This run uses the IHP SG13G2 PDK with a modified .lib file. The gates' delay, capacitance and power values were changed, so the results differ from those of the original IHP SG13G2. The other PDK files (.lef, .gds, wire RC) are unchanged.

--- config.mk ---
export PLATFORM = ihp-sg13g2
export DESIGN_NAME = mul_sched
export DESIGN_NICKNAME = d
export VERILOG_FILES = /design/src/rtl/mul_sched_pkg.sv /design/src/rtl/mul_shift_core.sv /design/src/rtl/mul_sched.sv
export SDC_FILE = /design/constraint.sdc
export NUM_CORES = 1
export LEC_CHECK = 0
export ABC_AREA = 1
export BUFFER_PORTS_ARGS = -buffer_cell sg13g2_buf_4
export CORE_UTILIZATION = 50
export CTS_CLUSTER_SIZE = 7
export DETAILED_ROUTE_END_ITERATION = 10
export GPL_TIMING_DRIVEN = 0
export LIB_FILES = /design/modified/sg13g2_stdcell_typ_1p20V_25C.lib
export PLACE_DENSITY = 0.75
export SLEW_MARGIN = 20
export SYNTH_ARGS = -nofsm -noshare
export SYNTH_HDL_FRONTEND = slang
export SYNTH_SLANG_ARGS = --single-unit
export TNS_END_PERCENT = 30
--- constraint.sdc ---
create_clock -name clk -period 4.64 [get_ports clk]
set_input_delay 0.928 -clock clk [delete_from_list [all_inputs] [get_ports clk]]
set_output_delay 0.928 -clock clk [all_outputs]
set_load 0.005 [all_outputs]
--- src/rtl/mul_sched_pkg.sv ---
// Shared widths, FSM encoding and helpers for the shared multiply/popcount scheduler.
package mul_sched_pkg;
    localparam int A_W         = 24;
    localparam int W_W         = 32;
    localparam int CNT_W       = 16;
    localparam int PROD_W      = 2 * A_W;
    localparam int MULT_CYCLES = 24;

    typedef enum logic [1:0] {
        IDLE  = 2'd0,
        MULT  = 2'd1,
        COUNT = 2'd2,
        RESP  = 2'd3
    } state_t;

    function automatic logic [5:0] popcount32(input logic [31:0] v);
        logic [5:0] c;
        c = '0;
        for (int i = 0; i < 32; i++) c = c + {5'b0, v[i]};
        return c;
    endfunction
endpackage

--- src/rtl/mul_shift_core.sv ---
// Iterative 24x24 shift-add multiplier: one multiplier bit per cycle, fixed 24-cycle latency.
module mul_shift_core
    import mul_sched_pkg::*;
(
    input  logic              clk,
    input  logic              n_reset,
    input  logic              start,
    input  logic [A_W-1:0]    a1,
    input  logic [A_W-1:0]    a2,
    output logic              done,
    output logic [PROD_W-1:0] product
);
    logic [A_W-1:0]    a1_q, a2_q;
    logic [PROD_W-1:0] acc;
    logic [4:0]        idx;
    logic              run;

    always_ff @(posedge clk or negedge n_reset) begin
        if (!n_reset) begin
            a1_q <= '0;
            a2_q <= '0;
            acc  <= '0;
            idx  <= '0;
            run  <= 1'b0;
        end else if (start) begin
            a1_q <= a1;
            a2_q <= a2;
            acc  <= '0;
            idx  <= '0;
            run  <= 1'b1;
        end else if (run) begin
            // No early exit on zero multiplier bits: latency must not depend on operands.
            if (a2_q[idx]) acc <= acc + ({{A_W{1'b0}}, a1_q} << idx);
            idx <= idx + 5'd1;
            if (done) run <= 1'b0;
        end
    end

    assign done    = run && (idx == 5'(MULT_CYCLES - 1));
    assign product = acc;
endmodule

--- src/rtl/mul_sched.sv ---
// Round-robin scheduler sharing one multiply + ones-count datapath between two requesters.
module mul_sched
    import mul_sched_pkg::*;
(
    input  logic             clk,
    input  logic             n_reset,
    input  logic             req0,
    input  logic [A_W-1:0]   a1_0,
    input  logic [A_W-1:0]   a2_0,
    output logic             ack0,
    input  logic             req1,
    input  logic [A_W-1:0]   a1_1,
    input  logic [A_W-1:0]   a2_1,
    output logic             ack1,
    output logic             resp_valid,
    output logic             resp_id,
    output logic [W_W-1:0]   resp_w,
    output logic             resp_ovf,
    output logic [5:0]       resp_ones,
    output logic             busy,
    output logic [CNT_W-1:0] op_count
);
    state_t            state, next;
    logic              last_grant, cur_id;
    logic              grant0, grant1, start, done;
    logic [CNT_W-1:0]  cnt_q;
    logic [PROD_W-1:0] product;

    // Tie goes to the requester that was not served last.
    assign grant0 = req0 && (!req1 || last_grant);
    assign grant1 = req1 && (!req0 || !last_grant);

    always_comb begin
        next  = state;
        start = 1'b0;
        case (state)
            IDLE: begin
                if (grant0 || grant1) begin
                    start = 1'b1;
                    next  = MULT;
                end
            end
            MULT:    if (done) next = COUNT;
            COUNT:   next = RESP;
            RESP:    next = IDLE;
            default: next = IDLE;
        endcase
    end

    always_ff @(posedge clk or negedge n_reset) begin
        if (!n_reset) begin
            state      <= IDLE;
            last_grant <= 1'b1;
            cur_id     <= 1'b0;
            resp_id    <= 1'b0;
            resp_w     <= '0;
            resp_ovf   <= 1'b0;
            resp_ones  <= '0;
            cnt_q      <= '0;
        end else begin
            state <= next;
            if (start) begin
                last_grant <= grant1;
                cur_id     <= grant1;
            end
            // Results and count land together so they are coherent in the RESP cycle.
            if (state == COUNT) begin
                resp_w    <= product[W_W-1:0];
                resp_ones <= popcount32(product[31:0]);
                resp_ovf  <= |product[PROD_W-1:32];
                resp_id   <= cur_id;
                cnt_q     <= cnt_q + 1'b1;
            end
        end
    end

    mul_shift_core u_core (
        .clk     (clk),
        .n_reset (n_reset),
        .start   (start),
        .a1      (grant1 ? a1_1 : a1_0),
        .a2      (grant1 ? a2_1 : a2_0),
        .done    (done),
        .product (product)
    );

    assign ack0       = start && grant0;
    assign ack1       = start && grant1;
    assign busy       = (state != IDLE) || start;
    assign resp_valid = (state == RESP);
    assign op_count   = cnt_q;
endmodule
--- ihp-sg13g2_excerpts/config.mk ---
# From ihp-sg13g2/config.mk (excerpt)
# The design's config.mk overrides what is set with ?=.
export DONT_USE_CELLS += \
sg13g2_lgcp_1 \
sg13g2_sighold \
sg13g2_slgcp_1 \
sg13g2_dfrbp_2
export CORE_MARGIN ?= 17.5
export PLACE_DENSITY ?= 0.65
export MIN_ROUTING_LAYER    ?= Metal2
export MAX_ROUTING_LAYER    ?= Metal5
--- ihp-sg13g2_excerpts/tech.lef ---
# From ihp-sg13g2/lef/sg13g2_tech.lef (excerpt)
LAYER Metal2
  TYPE ROUTING ;
  DIRECTION VERTICAL ;
  PITCH 0.48 ;
  WIDTH 0.20 ;
END Metal2
LAYER Metal3
  TYPE ROUTING ;
  DIRECTION HORIZONTAL ;
  PITCH 0.42 ;
  WIDTH 0.20 ;
END Metal3
LAYER Metal4
  TYPE ROUTING ;
  DIRECTION VERTICAL ;
  PITCH 0.48 ;
  WIDTH 0.20 ;
END Metal4
LAYER Metal5
  TYPE ROUTING ;
  DIRECTION HORIZONTAL ;
  PITCH 0.42 ;
  WIDTH 0.20 ;
END Metal5
# From ihp-sg13g2/lef/sg13g2_stdcell.lef (excerpt)
SITE CoreSite
  CLASS CORE ;
  SIZE 0.48 BY 3.78 ;
END CoreSite
--- ihp-sg13g2_excerpts/setRC.tcl ---
# From ihp-sg13g2/setRC.tcl (excerpt)
# Resistance in kohm and capacitance in pF, per um of wire. Final timing uses extracted values instead.
set_layer_rc -layer Metal2 -resistance 2.53519E-03 -capacitance 1.69121E-04
set_layer_rc -layer Metal3 -resistance 1.54329E-03 -capacitance 1.82832E-04
set_layer_rc -layer Metal4 -resistance 6.31424E-04 -capacitance 1.66454E-04
set_layer_rc -layer Metal5 -resistance 6.84051E-04 -capacitance 8.57431E-05
set_wire_rc -signal -resistance 2.07259E-03 -capacitance 1.73072E-04
set_wire_rc -clock -resistance 2.48603E-03 -capacitance 1.44812E-04
--- ihp-sg13g2_excerpts/modified/cells.lib ---
/* modified .lib: these are not the original PDK's values */
/* Excerpt of the modified library that the flow read. Cells: for some kinds of gate, the type with
   the most total area after synthesis of run 1. Some cells of the worst setup path after layout of
   run 1 are included. Some of that path's arcs have their delay table, with only the index points
   near the path's slews and loads. Where several tables fit an arc's edges, the slowest sets its
   delay; tables that set no delay on this path are left out. Further tables are examples, with
   their first few index points only. Everything else is left out. */
/* /design/modified/sg13g2_stdcell_typ_1p20V_25C.lib (modified) */
library (sg13g2_stdcell_typ_1p20V_25C) {
  delay_model : table_lookup;
  capacitive_load_unit (1,pf);
  leakage_power_unit : "1pW";
  time_unit : "1ns";
  voltage_unit : "1V";
  input_threshold_pct_fall : 50;
  input_threshold_pct_rise : 50;
  nom_voltage : 1.2;
  output_threshold_pct_fall : 50;
  output_threshold_pct_rise : 50;
  slew_lower_threshold_pct_fall : 20;
  slew_lower_threshold_pct_rise : 20;
  slew_upper_threshold_pct_fall : 80;
  slew_upper_threshold_pct_rise : 80;
  power_lut_template (POWER_7x7ds1) {
    variable_1 : input_transition_time;
    variable_2 : total_output_net_capacitance;
  }
  lu_table_template (TIMING_DELAY_7x7ds1) {
    variable_1 : input_net_transition;
    variable_2 : total_output_net_capacitance;
  }
  power_lut_template (passive_POWER_7x1ds1) {
    variable_1 : input_transition_time;
  }
  cell (sg13g2_a21oi_1) {
    area : 9.072;
    cell_leakage_power : 83.5682;
    pin (Y) {
      direction : "output";
      function : "!((A1*A2)+B1)";
      max_capacitance : 0.3;
      internal_power () {
        related_pin : "B1";
        rise_power (POWER_7x7ds1) {
          index_1 ("0.0186, 0.0966, 0.174");
          index_2 ("0.001, 0.0234, 0.039");
          values ( \
            "0.00343946, 0.0041257, 0.0040624", \
            "0.00334829, 0.00374402, 0.00381768", \
            "0.00358447, 0.00362661, 0.00371787" \
          );
        }
      }
    }
    pin (A1) {
      direction : "input";
      capacitance : 0.00322489;
      rise_capacitance : 0.00319493;
      fall_capacitance : 0.00325485;
    }
    pin (A2) {
      direction : "input";
      capacitance : 0.00326295;
      rise_capacitance : 0.00331253;
      fall_capacitance : 0.00321338;
    }
    pin (B1) {
      direction : "input";
      capacitance : 0.00307977;
      rise_capacitance : 0.00315522;
      fall_capacitance : 0.00300434;
    }
  }
  cell (sg13g2_a21oi_2) {
    area : 14.5152;
    pin (Y) {
      direction : "output";
      function : "!((A1*A2)+B1)";
      max_capacitance : 0.6;
      timing () {
        related_pin : "B1";
        timing_sense : negative_unate;
        timing_type : combinational;
        when : "(A1 * !A2)";
        cell_rise (TIMING_DELAY_7x7ds1) {
          index_1 ("0.0186, 0.0966, 0.174");
          index_2 ("0.001, 0.0468, 0.078");
          values ( \
            "0.0615048, 0.271113, 0.40963", \
            "0.101063, 0.325024, 0.463898", \
            "0.124188, 0.376893, 0.51738" \
          );
        }
      }
    }
    pin (A1) {
      direction : "input";
      capacitance : 0.00621995;
      rise_capacitance : 0.00616118;
      fall_capacitance : 0.00627872;
    }
    pin (A2) {
      direction : "input";
      capacitance : 0.0065059;
      rise_capacitance : 0.00660336;
      fall_capacitance : 0.00640844;
    }
    pin (B1) {
      direction : "input";
      capacitance : 0.00603492;
      rise_capacitance : 0.00618637;
      fall_capacitance : 0.00588346;
    }
  }
  cell (sg13g2_and2_1) {
    area : 9.072;
    cell_leakage_power : 71.5572;
    pin (X) {
      direction : "output";
      function : "(A*B)";
      max_capacitance : 0.3;
      timing () {
        related_pin : "A";
        timing_sense : positive_unate;
        timing_type : combinational;
        cell_rise (TIMING_DELAY_7x7ds1) {
          index_1 ("0.0186, 0.0966");
          index_2 ("0.001, 0.0234, 0.039");
          values ( \
            "0.0643086, 0.13103, 0.173421", \
            "0.0955326, 0.163198, 0.205516" \
          );
        }
      }
    }
    pin (A) {
      direction : "input";
      capacitance : 0.00249171;
      rise_capacitance : 0.00249348;
      fall_capacitance : 0.00248993;
    }
    pin (B) {
      direction : "input";
      capacitance : 0.0024854;
      rise_capacitance : 0.00253771;
      fall_capacitance : 0.00243309;
    }
  }
  cell (sg13g2_buf_16) {
    area : 45.36;
    pin (X) {
      direction : "output";
      function : "A";
      max_capacitance : 4.8;
      timing () {
        related_pin : "A";
        timing_sense : positive_unate;
        timing_type : combinational;
        cell_rise (TIMING_DELAY_7x7ds1) {
          index_1 ("0.0186, 0.0966");
          index_2 ("0.001, 0.3744");
          values ( \
            "0.0604472, 0.140337", \
            "0.101099, 0.182278" \
          );
        }
      }
    }
    pin (A) {
      direction : "input";
      capacitance : 0.0199484;
      rise_capacitance : 0.0202829;
      fall_capacitance : 0.0196139;
    }
  }
  cell (sg13g2_buf_8) {
    area : 23.5872;
    cell_leakage_power : 401.76;
    pin (X) {
      direction : "output";
      function : "A";
      max_capacitance : 2.4;
    }
    pin (A) {
      direction : "input";
      capacitance : 0.010022;
      rise_capacitance : 0.0101894;
      fall_capacitance : 0.00985458;
    }
  }
  cell (sg13g2_dfrbpq_1) {
    area : 48.9888;
    cell_leakage_power : 306.31;
    pin (Q) {
      direction : "output";
      function : "IQ";
      max_capacitance : 0.3;
      timing () {
        related_pin : "CLK";
        timing_sense : non_unate;
        timing_type : rising_edge;
        cell_rise (TIMING_DELAY_7x7ds1) {
          index_1 ("0.0186, 0.0966, 0.174");
          index_2 ("0.001, 0.0234");
          values ( \
            "0.251662, 0.356705", \
            "0.312152, 0.41812", \
            "0.353479, 0.459253" \
          );
        }
      }
    }
    pin (CLK) {
      direction : "input";
      capacitance : 0.0026035;
      rise_capacitance : 0.00279119;
      fall_capacitance : 0.00238453;
      internal_power () {
        rise_power (passive_POWER_7x1ds1) {
          index_1 ("0.0186, 0.0966");
          values ( \
            "0.0106049, 0.0102341" \
          );
        }
      }
    }
    pin (D) {
      direction : "input";
      capacitance : 0.00133444;
      rise_capacitance : 0.00132496;
      fall_capacitance : 0.00134394;
    }
    pin (RESET_B) {
      direction : "input";
      capacitance : 0.00478146;
      rise_capacitance : 0.00479079;
      fall_capacitance : 0.00477368;
    }
    ff (IQ,IQN) {
      clear : "RESET_B'";
      clocked_on : "CLK";
      next_state : "D";
    }
  }
  cell (sg13g2_inv_1) {
    area : 5.4432;
    cell_leakage_power : 36.5419;
    pin (Y) {
      direction : "output";
      function : "!(A)";
      max_capacitance : 0.3;
      timing () {
        related_pin : "A";
        timing_sense : negative_unate;
        timing_type : combinational;
        cell_rise (TIMING_DELAY_7x7ds1) {
          index_1 ("0.0186, 0.0966");
          index_2 ("0.001, 0.0234");
          values ( \
            "0.0232381, 0.0959335", \
            "0.0450117, 0.143938" \
          );
        }
      }
    }
    pin (A) {
      direction : "input";
      capacitance : 0.00344094;
      rise_capacitance : 0.00350304;
      fall_capacitance : 0.00337885;
    }
  }
  cell (sg13g2_mux2_1) {
    area : 18.144;
    cell_leakage_power : 169.974;
    pin (X) {
      direction : "output";
      function : "(!S*A0)+(S*A1)";
      max_capacitance : 0.3;
      timing () {
        related_pin : "A1";
        timing_sense : positive_unate;
        timing_type : combinational;
        cell_rise (TIMING_DELAY_7x7ds1) {
          index_1 ("0.0966, 0.174, 0.3294");
          index_2 ("0.001, 0.0234");
          values ( \
            "0.120774, 0.205345", \
            "0.145703, 0.233128", \
            "0.180967, 0.274521" \
          );
        }
      }
    }
    pin (A0) {
      direction : "input";
      capacitance : 0.00275274;
      rise_capacitance : 0.00279478;
      fall_capacitance : 0.0027107;
    }
    pin (A1) {
      direction : "input";
      capacitance : 0.00285576;
      rise_capacitance : 0.00289763;
      fall_capacitance : 0.0028139;
    }
    pin (S) {
      direction : "input";
      capacitance : 0.00499981;
      rise_capacitance : 0.00504562;
      fall_capacitance : 0.00495399;
    }
  }
  cell (sg13g2_nand2_1) {
    area : 7.2576;
    cell_leakage_power : 77.1833;
    pin (Y) {
      direction : "output";
      function : "!(A*B)";
      max_capacitance : 0.3;
    }
    pin (A) {
      direction : "input";
      capacitance : 0.00291479;
      rise_capacitance : 0.00295692;
      fall_capacitance : 0.00287266;
    }
    pin (B) {
      direction : "input";
      capacitance : 0.0030079;
      rise_capacitance : 0.00312699;
      fall_capacitance : 0.0028888;
    }
  }
  cell (sg13g2_nand2b_1) {
    area : 9.072;
    pin (Y) {
      direction : "output";
      function : "!(!A_N*B)";
      max_capacitance : 0.3;
      timing () {
        related_pin : "B";
        timing_sense : negative_unate;
        timing_type : combinational;
        cell_fall (TIMING_DELAY_7x7ds1) {
          index_1 ("0.0186, 0.0966, 0.174");
          index_2 ("0.001, 0.0234");
          values ( \
            "0.0454265, 0.159007", \
            "0.0734029, 0.201559", \
            "0.0905111, 0.238597" \
          );
        }
      }
    }
    pin (A_N) {
      direction : "input";
      capacitance : 0.0022646;
      rise_capacitance : 0.00229482;
      fall_capacitance : 0.00223438;
    }
    pin (B) {
      direction : "input";
      capacitance : 0.00305562;
      rise_capacitance : 0.00317515;
      fall_capacitance : 0.00293611;
    }
  }
  cell (sg13g2_nor2_1) {
    area : 7.2576;
    cell_leakage_power : 61.3634;
    pin (Y) {
      direction : "output";
      function : "!(A+B)";
      max_capacitance : 0.3;
      internal_power () {
        related_pin : "B";
        rise_power (POWER_7x7ds1) {
          index_1 ("0.0186, 0.0966, 0.174");
          index_2 ("0.001, 0.0234, 0.039");
          values ( \
            "0.00221144, 0.00262507, 0.00262755", \
            "0.00212886, 0.0023743, 0.00240947", \
            "0.00228141, 0.00235241, 0.00237126" \
          );
        }
      }
    }
    pin (A) {
      direction : "input";
      capacitance : 0.00316231;
      rise_capacitance : 0.00313267;
      fall_capacitance : 0.00319195;
    }
    pin (B) {
      direction : "input";
      capacitance : 0.00303582;
      rise_capacitance : 0.00311248;
      fall_capacitance : 0.00295915;
    }
  }
  cell (sg13g2_nor3_1) {
    area : 9.072;
    pin (Y) {
      direction : "output";
      function : "!(A+B+C)";
      max_capacitance : 0.3;
      timing () {
        related_pin : "C";
        timing_sense : negative_unate;
        timing_type : combinational;
        cell_fall (TIMING_DELAY_7x7ds1) {
          index_1 ("0.0966, 0.174");
          index_2 ("0.001, 0.0234");
          values ( \
            "0.050743, 0.127804", \
            "0.063997, 0.164552" \
          );
        }
      }
    }
    pin (A) {
      direction : "input";
      capacitance : 0.00313142;
      rise_capacitance : 0.00308894;
      fall_capacitance : 0.00317389;
    }
    pin (B) {
      direction : "input";
      capacitance : 0.00314315;
      rise_capacitance : 0.00313316;
      fall_capacitance : 0.00315316;
    }
    pin (C) {
      direction : "input";
      capacitance : 0.00301471;
      rise_capacitance : 0.00309523;
      fall_capacitance : 0.00293419;
    }
  }
  cell (sg13g2_o21ai_1) {
    area : 9.072;
    cell_leakage_power : 73.4512;
    pin (Y) {
      direction : "output";
      function : "!((A1+A2)*B1)";
      max_capacitance : 0.3;
      timing () {
        related_pin : "A1";
        timing_sense : negative_unate;
        timing_type : combinational;
        cell_rise (TIMING_DELAY_7x7ds1) {
          index_1 ("0.0186, 0.0966");
          index_2 ("0.001, 0.0234, 0.039");
          values ( \
            "0.119646, 0.400292, 0.592461", \
            "0.170673, 0.458297, 0.650973" \
          );
        }
      }
    }
    pin (A1) {
      direction : "input";
      capacitance : 0.00323669;
      rise_capacitance : 0.00332561;
      fall_capacitance : 0.00314776;
    }
    pin (A2) {
      direction : "input";
      capacitance : 0.00320698;
      rise_capacitance : 0.00338644;
      fall_capacitance : 0.00302751;
    }
    pin (B1) {
      direction : "input";
      capacitance : 0.00308124;
      rise_capacitance : 0.00316764;
      fall_capacitance : 0.00299485;
    }
  }
  cell (sg13g2_or2_2) {
    area : 10.8864;
    cell_leakage_power : 159.713;
    pin (X) {
      direction : "output";
      function : "(A+B)";
      max_capacitance : 0.6;
      timing () {
        related_pin : "A";
        timing_sense : positive_unate;
        timing_type : combinational;
        cell_rise (TIMING_DELAY_7x7ds1) {
          index_1 ("0.0186, 0.0966");
          index_2 ("0.001, 0.0468");
          values ( \
            "0.0778956, 0.161679", \
            "0.126503, 0.211185" \
          );
        }
      }
    }
    pin (A) {
      direction : "input";
      capacitance : 0.00319292;
      rise_capacitance : 0.00317768;
      fall_capacitance : 0.00320817;
    }
    pin (B) {
      direction : "input";
      capacitance : 0.00296872;
      rise_capacitance : 0.00303684;
      fall_capacitance : 0.00290059;
    }
  }
  cell (sg13g2_xnor2_1) {
    area : 14.5152;
    cell_leakage_power : 134.389;
    pin (Y) {
      direction : "output";
      function : "!(A^B)";
      max_capacitance : 0.3;
      timing () {
        related_pin : "A";
        timing_sense : non_unate;
        timing_type : combinational;
        cell_rise (TIMING_DELAY_7x7ds1) {
          index_1 ("0.0186, 0.0966, 0.174");
          index_2 ("0.001, 0.0234");
          values ( \
            "0.0625555, 0.214377", \
            "0.0942285, 0.25137", \
            "0.113904, 0.283322" \
          );
        }
      }
    }
    pin (A) {
      direction : "input";
      capacitance : 0.00792672;
      rise_capacitance : 0.00797352;
      fall_capacitance : 0.00787993;
    }
    pin (B) {
      direction : "input";
      capacitance : 0.00717452;
      rise_capacitance : 0.00720455;
      fall_capacitance : 0.00714448;
    }
  }
}
# results with the modified .lib
======== Yosys cells after proc, flatten, opt, wreduce, memory -nomap -nowiden ========
Index checks and enable logic that the tools add are counted.
storage, ports and cells
  word-level logic and storage cells ...... 91
  RAM bits ................................ 0
  memories ................................ 0
  bits in latches ......................... 0
  register bits after elaboration ......... 162
  memory bits (read-only) ................. 0
  output and inout bits ................... 60
cells by class
  bitwise operators ....................... 0
  reductions and logical operators ........ 19
  multipliers ............................. 0
  divide/modulo/power cells ............... 0
  muxes and demuxes ....................... 17
  magnitude comparators ................... 1
  shift-type cells ........................ 1
  equal/unequal tests ..................... 6
  $add $sub $neg .......................... 34
operators with widths
  kind                                                 count
  adder 6 x 1 -> 6 bit                                 26
  two-way mux 48 bit                                   3
  adder 48 bit                                         1
  two-way mux 24 bit                                   2
  left shift 24 x 5 -> 48 bit                          1
  adder 16 x 1 -> 16 bit (second input constant)       1
  OR reduction 16 bit                                  1
  two-way mux 5 bit                                    2
  case mux 2 bit (4 select lines)                      1
  adder 5 x 1 -> 6 bit                                 1
  < comparator 5 x 6 -> 1 bit (second input constant)  1
  two-way mux 1 bit                                    6
  nonzero test 2 bit                                   3
  adder 4 x 1 -> 5 bit                                 1
  adder 5 x 1 -> 5 bit (second input constant)         1
  binary-select mux 1 bit (select 5 bit)               1
  equality test 5 bit (second input constant)          1
  logical AND 1 bit                                    5
  adder 3 x 1 -> 4 bit                                 1
  equality test 2 bit (second input constant)          2
  logical OR 1 bit                                     4
  two-way mux 2 bit                                    2
  inequality test 2 bit (second input constant)        2
  AND reduction 2 bit                                  2
  other kinds (5)                                      7

======== Depth between registers and ports, before layout ========
Gate-level depths: netlist of run 1.
  depth in word-level cells ............... 31
  gate-level depth with buffers ........... 45

======== Cells and area by module ========
From an unflattened synthesis of run 1, not the netlist that was laid out.
unflattened totals
  cell total of the unflattened synthesis .. 1759
  area total of the unflattened synthesis .. 22603.6 um^2
by module, submodules not included
  module          instances  cells each  area each (um^2)
  mul_shift_core  1          1231        14896.0
  mul_sched       1          528         7707.6

======== Worst setup path after synthesis of run 1 ========
Ideal clock, no wire load.
  path type ............................... register to register
  start ................................... register u_core.idx[0]
  end ..................................... register u_core.acc[47], in the netlist u_core.product[47]
  required time ........................... 4446 ps
  arrival time ............................ 3355 ps
  clock period less this slack ............ 3549 ps
  setup slack ............................. 1091 ps
  stages on the path, launching flop included .. 41
  cells stage by stage .................... dfrbpq_1 -> buf_8 -> buf_8 -> nor2_1 -> a21oi_1 -> mux2_2 -> o21ai_1 -> inv_1 -> nor3_1 -> nand2b_1 -> nand2_1 -> nor3_2 -> nor2b_2 -> nor3_1 -> nor2b_2 -> nor2b_2 -> nor2b_2 -> nor2b_1 -> [... 5 more ...] -> nor2b_2 -> nor2b_2 -> nor2b_1 -> nor2b_2 -> nor2b_2 -> nor2b_2 -> nor2b_2 -> nor2b_2 -> nor3_1 -> nor2b_2 -> nor2b_2 -> nor2b_2 -> nor2b_2 -> inv_1 -> nand2b_1 -> nand2_1 -> nand2_1 -> nand2_2
between the ends
  longest elaborated chain between the ends .. 5
ends and longest elaborated chain
  item                         RTL line              RTL
  start: declaration           mul_shift_core.sv:15  logic [4:0] idx;
  start signal: assignment     mul_shift_core.sv:34  idx <= idx + 5'd1;
  left shift 24 x 5 -> 48 bit  mul_shift_core.sv:33  if (a2_q[idx]) acc <= acc + ({{A_W{1'b0}}, a1_q} << idx);
  adder 48 bit                 mul_shift_core.sv:33
  two-way mux 48 bit           mul_shift_core.sv:33
  two-way mux 48 bit           mul_shift_core.sv:31  end else if (run) begin
  two-way mux 48 bit           mul_shift_core.sv:25  end else if (start) begin
  end signal: assignment       mul_shift_core.sv:33
  end: declaration             mul_shift_core.sv:14  logic [PROD_W-1:0] acc;
Parallel ways exist; a longest one is shown, timed or not. The select of a mux whose other input is x is not followed.
A chain may end at the register's enable or synchronous reset.

======== Worst setup path in the final report of run 1 ========
Ends and elaborated chain as after synthesis.

======== Cells and area after synthesis of run 1, for the excerpt's cell types ========
instances and area
  cell type         count  area (um^2)
  dfrbpq_1          162    7936.2
  nor2_1            341    2474.8
  a21oi_1           172    1560.4
  o21ai_1           141    1279.2
  inv_1             219    1192.1
  nand2_1           145    1052.4
  xnor2_1           38     551.6
  buf_8             17     401.0
  and2_1            42     381.0
  nor3_1            32     290.3
  mux2_1            14     254.0
  nand2b_1          25     226.8
  a21oi_2           9      130.6
  buf_16            1      45.4
  or2_2             1      10.9
  other types (24)  315    3505.3
  total             1674   21291.9

======== Cell delays on the worst setup path of the routed design of run 1 ========
With extracted wires. A load is pins plus wire; the timer also models wire resistance, so a delay can differ from the table's value at that load.
start of the path
  path type ............................... register to register
  clock arrival at the launching flip-flop .. 0.4236 ns
arcs
  cell type          pins      transitions   wire delay to the input (ns)  input slew (ns)  fanout  output load (pF)  arc delay (ns)  arrival at the output (ns)
  dfrbpq_1           CLK -> Q  rise -> rise  0.0000                        0.0261           1       0.0109            0.3039          0.7275
  buf_8              A -> X    rise -> rise  0.0001                        0.0860           2       0.0147            0.1015          0.8291
  buf_8              A -> X    rise -> rise  0.0002                        0.0259           8       0.0999            0.1053          0.9345
  buf_8              A -> X    rise -> rise  0.0011                        0.0660           3       0.0178            0.0923          1.0279
  buf_4              A -> X    rise -> rise  0.0001                        0.0263           8       0.0648            0.1370          1.1650
  buf_16             A -> X    rise -> rise  0.0007                        0.0852           3       0.0120            0.0976          1.2633
  buf_4              A -> X    rise -> rise  0.0001                        0.0219           8       0.0421            0.1144          1.3778
  buf_8              A -> X    rise -> rise  0.0005                        0.0612           3       0.0176            0.0896          1.4679
  buf_4              A -> X    rise -> rise  0.0001                        0.0259           8       0.0492            0.1227          1.5907
  nor2b_1            A -> Y    rise -> fall  0.0005                        0.0686           1       0.0082            0.0611          1.6523
  a21oi_2            B1 -> Y   fall -> rise  0.0001                        0.0433           2       0.0087            0.1101          1.7625
  mux2_1             A1 -> X   rise -> rise  0.0001                        0.1058           2       0.0139            0.1724          1.9349
  [... 16 more ...]  -         -             -                             -                -       -                 -               -
  nor2b_2            A -> Y    rise -> fall  0.0005                        0.1295           1       0.0075            0.0608          3.8514
  nor2b_2            A -> Y    fall -> rise  0.0001                        0.0406           3       0.0226            0.1098          3.9612
  nor3_1             C -> Y    rise -> fall  0.0003                        0.1171           1       0.0080            0.0802          4.0417
  nor2b_2            A -> Y    fall -> rise  0.0001                        0.0532           2       0.0173            0.0970          4.1388
  nor2b_2            A -> Y    rise -> fall  0.0001                        0.0965           1       0.0090            0.0574          4.1963
  nor2b_2            A -> Y    fall -> rise  0.0001                        0.0372           2       0.0173            0.0913          4.2877
  nor2b_2            A -> Y    rise -> fall  0.0002                        0.0942           2       0.0085            0.0559          4.3438
  inv_1              A -> Y    fall -> rise  0.0001                        0.0362           1       0.0038            0.0381          4.3819
  nand2b_1           B -> Y    rise -> fall  0.0000                        0.0300           1       0.0037            0.0633          4.4453
  nand2_1            A -> Y    fall -> rise  0.0000                        0.0480           1       0.0043            0.0494          4.4947
  nand2_1            B -> Y    rise -> fall  0.0000                        0.0554           1       0.0062            0.0834          4.5782
  nand2_2            A -> Y    fall -> rise  0.0000                        0.0628           1       0.0029            0.0411          4.6193
at the end point
  arrival time ............................ 4.6193 ns
  required time ........................... 4.8712 ns
  setup slack ............................. 0.2519 ns

# results with the modified .lib
==> impl_metrics.toml, run 1 <==
[floorplan]
initial_utilization = 0.507
ioPinCount = 160
core_area_mm2 = 0.0420
fp.dieH_um = 241
dieArea_mm2 = 0.0583
core.rowCount = 54
die_x_um = 241
num_tap_cells = 0

[logic_synthesis]
synth_xor_area_frac = 0.0457
synth_top_area_share = 0.373
synth_largest_area_cell = "dfrbpq_1"
syn_avg_cell_area_um2 = 12.7
synth_cells = 1674
synth-compound-area-share = 0.175
ys_seq_area_frac = 0.373
synth.area.mux_share = 0.0147
synth_cell_types = 39
yosysWarnings = 1
synth-main-ff-cell = "dfrbpq_1"
syn_nets = 1774
netlist_top_cells_area = "dfrbpq_1 (37%), nor2_1 (12%), a21oi_1 (7.3%), o21ai_1 (6.0%), inv_1 (5.6%)"
synth_comb_area_leader = "simple AND/OR/NAND/NOR gates"
syn_area_mm2 = 0.0213
synthSimpleGateAreaFrac = 0.292
ys_ff_latch = 162

[detailed_routing]
vias = 12000
ant_nets = 0
vias_per_cell = 5.98
drcViolationCount = 0
totalWireLength_mm = 50.4
first_pass_iters = 5
drt_iter0_markers = 749
wl_per_cell_um = 25.2

[layout]
fin_cells = 2002
final_common_cell = "nor2_1"
syn_to_final_growth_pct = 23.7
n_antenna_cell = 0
fill_cells = 2283
final_nets = 2102
drive_gt1_frac = 0.203
final_cell_mix = "nor2_1 (332), inv_1 (219), buf_4 (168)"

[timing]
drv_fanout = 1
skew_ns = 0.0111
fin_ws_ns = 0.252
finalHoldViolations = 0
post-route-min-period_ns = 4.39
post-route-period-util = 0.946
max_freq_ghz = 0.228
rsz0062_at_grt = "true"
tightest_slew_ns = 0.490
slew_viol_final = 0
relSlewSlack = 0.804
finalSetupViolCount = 0

[critical_path]
cp_max_fo = 8
start_kind = "flip-flop"
slowest_stage = "dfrbpq_1"
r2r_slack_ns = 0.25
path_common_cell = "nor2b_2"
max_stage_delay_ns = 0.30
cp-end-kind = "flip-flop"
arrival_ns = 4.62
cp.required_ns = 4.87
crit_type = "reg -> reg"

[status]
violations = "max-fanout violations"
status = "finished with violations"

[clock_tree]
clock_latency_ns = 0.43
clock-root-buffer = "buf_8"
cts_sinks = 162
cts_tree = "built"
clk_pin_slew_ns = 0.03
cts_buffers = 49
ctsHoldBuffers = 0
htree_levels = 5
cts_buffer_depth = 3

[global_route]
antenna_found_initial = 0
grtUsageTotal = 0.115
grt_pass1_vias = 11900
overflow = 0
grt_max_degree = 17
grt_pass1_wl_mm = 78.6

[place]
post-place-ws_ns = -0.847
gp_congestion = 0.576
port_buffers = 159
hpwl_mm = 40.4
place_inst = 1927

[hold_path]
min_path_type = "reg -> reg"

[job]
drv_cap = 0
[worst max-delay path, delay by kind of cell (launching register included)]
family,cells,cell delay (ns)
compound gates,5,0.84
flops,1,0.30
simple gates,24,1.98
buf+inv,9,0.90
mux,1,0.17
[area by class of cell]
class	count	area, µm²	share of cell area
clock buffer	51	1520	0.0577
timing repair buffer	277	3240	0.123
sequential	162	7940	0.301
inverter	228	1300	0.0492
buffer	70	842	0.0320
multi-input combinational	1214	11500	0.437
[final timing paths]
path | to | start | cells after the start
min in group asynchronous | u_core.product[38] | n_reset | 2
hold reg to reg | op_count[15] | op_count[15] | 1
setup / recovery | u_core.product[47] | u_core.idx[0] | 39
setup reg to reg | u_core.product[47] | u_core.idx[0] | 39
max in group asynchronous | u_core.a2_q[20] | n_reset | 5
hold / removal | op_count[15] | op_count[15] | 1
[logic make-up (layout without fill, tap and decap cells)]
family	count (synthesis)	in the layout
AND/OR/NAND/NOR	742	742
buffers and inverters	298	626
flip-flops	162	162
XOR/XNOR	67	67
multiplexers	17	17
AO/OA/AOI/OAI	388	388
[layer usage]
metal,track usage,routed length (µm)
Metal2,0.277,24900
Metal3,0.187,22900
Metal4,0.00368,2650
Metal5,0,0
[cell usage after synthesis (all sizes together), types with 29 or more instances]
master	number
buf	70
a22oi	51
nor2	366
nand2	152
dfrbpq	162
o21ai	141
and2	44
xnor2	38
nor3	43
nor2b	73
xor2	29
a21oi	181
inv	228
[per-stage QoR]
stage          area (µm²)   util  setup TNS, ns  hold WS, ns
3_3_place_gp        23600  0.562              0        0.439
3_5_place_dp        24300  0.578         -23.73        0.437
5_1_grt             26300  0.626        -0.0108        0.479
6_report            26300  0.626              0        0.450
2_1_floorplan       21300      -              0        0.425
4_1_cts             25900  0.616        -0.0330        0.456
[state kept, by name, indices dropped and copies added, names as in the netlist]
name            count
u_core.a1_q        24
last_grant          1
resp_ones           6
resp_w             32
u_core.run          1
resp_ovf            1
u_core.product     48
u_core.idx          5
u_core.a2_q        24
resp_id             1
state               2
cur_id              1
op_count           16
[what timing repair did]
item                                    in CTS  in global routing
gates resized for setup                     16                 62
endpoints found under the setup margin      46                 41
setup buffers                                4                 19
pin swaps                                    5                 19
Power of run 1 is left out: the tool's default activity adds up to more than one toggle a clock period on the data nets, which glitch-free logic cannot reach.
==> run 2, diff against run 1 <==
--- a/config.mk
+++ b/config.mk
@@ -12,7 +12,7 @@
 export DETAILED_ROUTE_END_ITERATION = 10
 export GPL_TIMING_DRIVEN = 0
 export LIB_FILES = /design/modified/sg13g2_stdcell_typ_1p20V_25C.lib
-export PLACE_DENSITY = 0.75
+export PLACE_DENSITY_LB_ADDON = 0.15
 export SLEW_MARGIN = 20
 export SYNTH_ARGS = -nofsm -noshare
 export SYNTH_HDL_FRONTEND = slang
# results with the modified .lib
==> run 2 against run 1 <==
The flow still finishes with violations (max-fanout violations). Sequential share of layout area fell by 0.16 points. Die area did not move. Global-route usage rose by 0.17 points. Critical path type unchanged. Highest routed layer is now Metal5.
==> impl_metrics.toml, run 2 (synthesis gave the netlist of run 1 again) <==
[status]
status = "finished with violations"
violations = "max-fanout violations"

[layout]
drive_gt1_frac = 0.202
fin_cells = 2022
syn_to_final_growth_pct = 24.4
final_common_cell = "nor2_1"
n_antenna_cell = 0
largest_reg_flops = 48
final_cell_mix = "nor2_1 (328), inv_1 (219), buf_1 (169)"
final_nets = 2122
fill_cells = 2271

[global_route]
grtUsageTotal = 0.116
grt_pass1_vias = 11900
grt_max_degree = 17
antenna_found_initial = 0
grt_pass1_wl_mm = 79.3
overflow = 0

[clock_tree]
clk_pin_slew_ns = 0.03
htree_levels = 5
cts_buffers = 49
clock_latency_ns = 0.43
cts_buffer_depth = 3
cts_tree = "built"
cts_sinks = 162
clock-root-buffer = "buf_8"

[timing]
max_freq_ghz = 0.224
tightest_slew_ns = 0.459
post-route-min-period_ns = 4.47
fin_ws_ns = 0.171
finalHoldViolations = 0
drv_fanout = 1
rsz0062_at_grt = "true"
skew_ns = 0.00806
hold_ws_ns = 0.447
slew_viol_final = 0
finalSetupViolCount = 0
post-route-period-util = 0.963
relSlewSlack = 0.817

[critical_path]
worst_r2r_endpoint = "u_core.product[34]"
slowest_stage = "dfrbpq_1"
crit_family = "buffers and inverters"
arrival_ns = 4.66
path_common_cell = "buf_1"
r2r_slack_ns = 0.17
start_kind = "flip-flop"
max_stage_delay_ns = 0.30
cp.depth = 34
crit_type = "reg -> reg"
cp_max_fo = 8
worstRegToRegCells = 34
cp.required_ns = 4.83
reg2reg_from = "u_core.idx[3]"
cp-end-kind = "flip-flop"
cp_num_buf_inv = 24

[floorplan]
die_x_um = 241
initial_utilization = 0.507
core_area_mm2 = 0.0420
core.rowCount = 54
dieArea_mm2 = 0.0583
ioPinCount = 160
fp.dieH_um = 241
num_tap_cells = 0

[detailed_routing]
totalWireLength_mm = 51.2
drcViolationCount = 0
drt_iter0_markers = 735
wl_per_cell_um = 25.3
first_pass_iters = 5
vias_per_cell = 5.92
vias = 12000
ant_nets = 0

[hold_path]
min_path_type = "reg -> reg"
holdPathStages = 1
hp-start = "op_count[15]"
holdPathEnd = "op_count[15]"

[place]
post-place-ws_ns = -0.777
hpwl_mm = 40.9
place_inst = 1926
gp_congestion = 0.574
port_buffers = 159

[job]
drv_cap = 0
run 2: cell type report:
type                       count  area, µm²  area share
buffer                        70        840      0.0317
timing repair buffer         297       3420       0.129
inverter                     228       1300      0.0489
clock buffer                  51       1520      0.0574
sequential                   162       7940       0.300
multi-input combinational   1214      11500       0.433
run 2: worst max-delay path by stage:
stage                         end     startpoint  slack [ns]
2_1_floorplan  u_core.product[47]  u_core.idx[0]        1.09
3_3_place_gp   u_core.product[45]  u_core.idx[0]        0.46
3_5_place_dp   u_core.product[37]  u_core.idx[2]       -0.78
4_1_cts        u_core.product[33]  u_core.idx[2]        0.01
5_1_grt        u_core.product[34]  u_core.idx[0]       -0.07
6_report       u_core.product[34]  u_core.idx[3]        0.17
run 2: metal layers:
metal / up-vias / global-route usage / wire (µm)
Metal3: 325 / 0.192 / 23500
Metal5: - / 0 / 41
Metal2: 5451 / 0.278 / 25300
Metal4: 6 / 0.00390 / 2330
Metal1: 6198 / - / -
run 2: stage by stage:
stage                      util  area, µm²  setup TNS (ns)
after floorplan               -      21300               0
after global placement    0.562      23600               0
after detailed placement  0.578      24300          -21.22
after CTS                 0.621      26100               0
after global routing      0.630      26500         -0.0886
final                     0.630      26500               0
run 2: what timing repair did:
action,4_1_cts,5_1_grt
setup buffers,34,11
hold buffers,0,0
pin swaps,8,19
setup endpoints to repair,45,41
gates resized for setup,21,58
Power of run 2 is left out for the same reason.
==> run 3, diff against run 2 <==
--- a/config.mk
+++ b/config.mk
@@ -6,7 +6,7 @@
 export NUM_CORES = 1
 export LEC_CHECK = 0
 export ABC_AREA = 1
-export BUFFER_PORTS_ARGS = -buffer_cell sg13g2_buf_4
+export BUFFER_PORTS_ARGS = -buffer_cell sg13g2_buf_2
 export CORE_UTILIZATION = 50
 export CTS_CLUSTER_SIZE = 7
 export DETAILED_ROUTE_END_ITERATION = 10
# results with the modified .lib
==> run 3 against run 2 <==
The flow still finishes with violations (max-fanout violations). Worst setup slack improved by 0.027 ns. Via count fell by 0.63%. Non-clock buffer count rose by 1. Hold slack improved by 0.0057 ns. Final cell count barely moved. Core utilization fell by 2.2 points.
==> impl_metrics.toml, run 3 (synthesis gave the netlist of run 1 again) <==
[detailed_routing]
ant_nets = 0
vias_per_cell = 5.88
first_pass_iters = 5
totalWireLength_mm = 50.8
wl_per_cell_um = 25.1
drt_iter0_markers = 616
wl_metal4_mm = 2.18
wl_metal3_mm = 23.5
metal2Wirelength_mm = 25.0
vias = 11900
drcViolationCount = 0

[timing]
skew_ns = 0.0131
rsz0062_at_grt = "true"
slew_viol_final = 0
post-route-min-period_ns = 4.44
relSlewSlack = 0.805
finalSetupViolCount = 0
drv_fanout = 1
tightest_slew_ns = 0.488
finalHoldViolations = 0
post-route-period-util = 0.957
fin_ws_ns = 0.198
max_freq_ghz = 0.225

[floorplan]
dieArea_mm2 = 0.0583
num_tap_cells = 0
core_area_mm2 = 0.0420
ioPinCount = 160
die_x_um = 241
fp.dieH_um = 241
initial_utilization = 0.507
core.rowCount = 54

[clock_tree]
clk_pin_slew_ns = 0.03
clock-root-buffer = "buf_8"
htree_levels = 5
cts_buffer_depth = 3
cts_sinks = 162
ctsHoldBuffers = 0
clock_latency_ns = 0.44
cts_buffers = 49
cts_tree = "built"

[layout]
n_antenna_cell = 0
largest_reg_flops = 48
final_cell_mix = "nor2_1 (335), inv_1 (219), buf_1 (171), buf_2 (171), dfrbpq_1 (161)"
final_nets = 2123
final_common_cell = "nor2_1"
fill_cells = 2368
fin_cells = 2023
utilization = 0.608
drive_gt1_frac = 0.196
syn_to_final_growth_pct = 20.1

[critical_path]
start_kind = "flip-flop"
slowest_stage = "dfrbpq_1"
max_stage_delay_ns = 0.30
cp-end-kind = "flip-flop"
cp_max_fo = 8
crit_type = "reg -> reg"
path_common_cell = "buf_1"
cp.required_ns = 4.83
crit_family = "buffers and inverters"
cp_num_buf_inv = 24
arrival_ns = 4.63

[status]
violations = "max-fanout violations"
status = "finished with violations"

[global_route]
overflow = 0
grt_pass1_wl_mm = 78.7
antenna_found_initial = 0
grt_max_degree = 17
grt_pass1_vias = 11900
grtUsageTotal = 0.116

[place]
gp_congestion = 0.577
port_buffers = 159
post-place-ws_ns = -0.792
hpwl_mm = 40.4
place_inst = 1927

[hold_path]
min_path_type = "reg -> reg"

[job]
drv_cap = 0
[run 3: changes by cell type in the layout (fill, tap and decap cells not counted), moves of 4 or more]
cell,previous run,this run
a21oi_2,41,37
a21oi_1,140,144
buf_2,13,171
nor2_2,38,31
buf_4,166,7
nor2_1,328,335
[run 3: final timing paths]
kind / from / to / slack [ns] / cells past startpoint
setup / recovery: u_core.idx[3] / u_core.product[34] / 0.20 / 34
hold / removal: op_count[15] / op_count[15] / 0.45 / 1
setup reg to reg: u_core.idx[3] / u_core.product[34] / 0.20 / 34
hold reg to reg: op_count[15] / op_count[15] / 0.45 / 1
max in group asynchronous: n_reset / resp_ones[1] / 2.71 / 5
min in group asynchronous: n_reset / u_core.product[18] / 1.22 / 3
[run 3: timing repair]
| item | CTS | global route |
|---|---|---|
| endpoints found under the setup margin | 46 | 41 |
| resized for setup | 21 | 47 |
| setup buffers | 34 | 10 |
| pin swaps | 10 | 13 |
[run 3: stage by stage]
stage                     TNS [ns]  cell area [µm²]  hold WS (ns)
after floorplan                  0            21300         0.425
after detailed placement    -22.10            23400         0.442
after global placement           0            22700         0.436
final                            0            25600         0.453
after global routing       -0.0917            25600         0.474
after CTS                        0            25300         0.458
[run 3: worst reg2reg max path: cells and delay by family, from the launching register on]
| kind | cells | stage delay [ns] |
|---|---|---|
| AOI/OAI and AO/OA | 4 | 0.65 |
| buffers and inverters | 24 | 2.63 |
| DFF | 1 | 0.30 |
| and+or+nand+nor | 6 | 0.61 |
[run 3: metal layers]
metal,up-vias,share of wire,global-route usage
Metal5,-,0.0023,0
Metal4,4,0.043,0.00135
Metal3,305,0.46,0.196
Metal2,5392,0.49,0.273
Metal1,6203,-,-
[run 3: area by class of cell]
| class | count | area [µm²] | area share |
|---|---|---|---|
| Multi-Input combinational cell | 1214 | 11400 | 0.447 |
| Timing Repair Buffer | 298 | 2560 | 0.100 |
| Clock buffer | 51 | 1520 | 0.0594 |
| Sequential cell | 162 | 7940 | 0.310 |
| Inverter | 228 | 1300 | 0.0507 |
| Buffer | 70 | 840 | 0.0329 |
Power of run 3 is left out for the same reason.
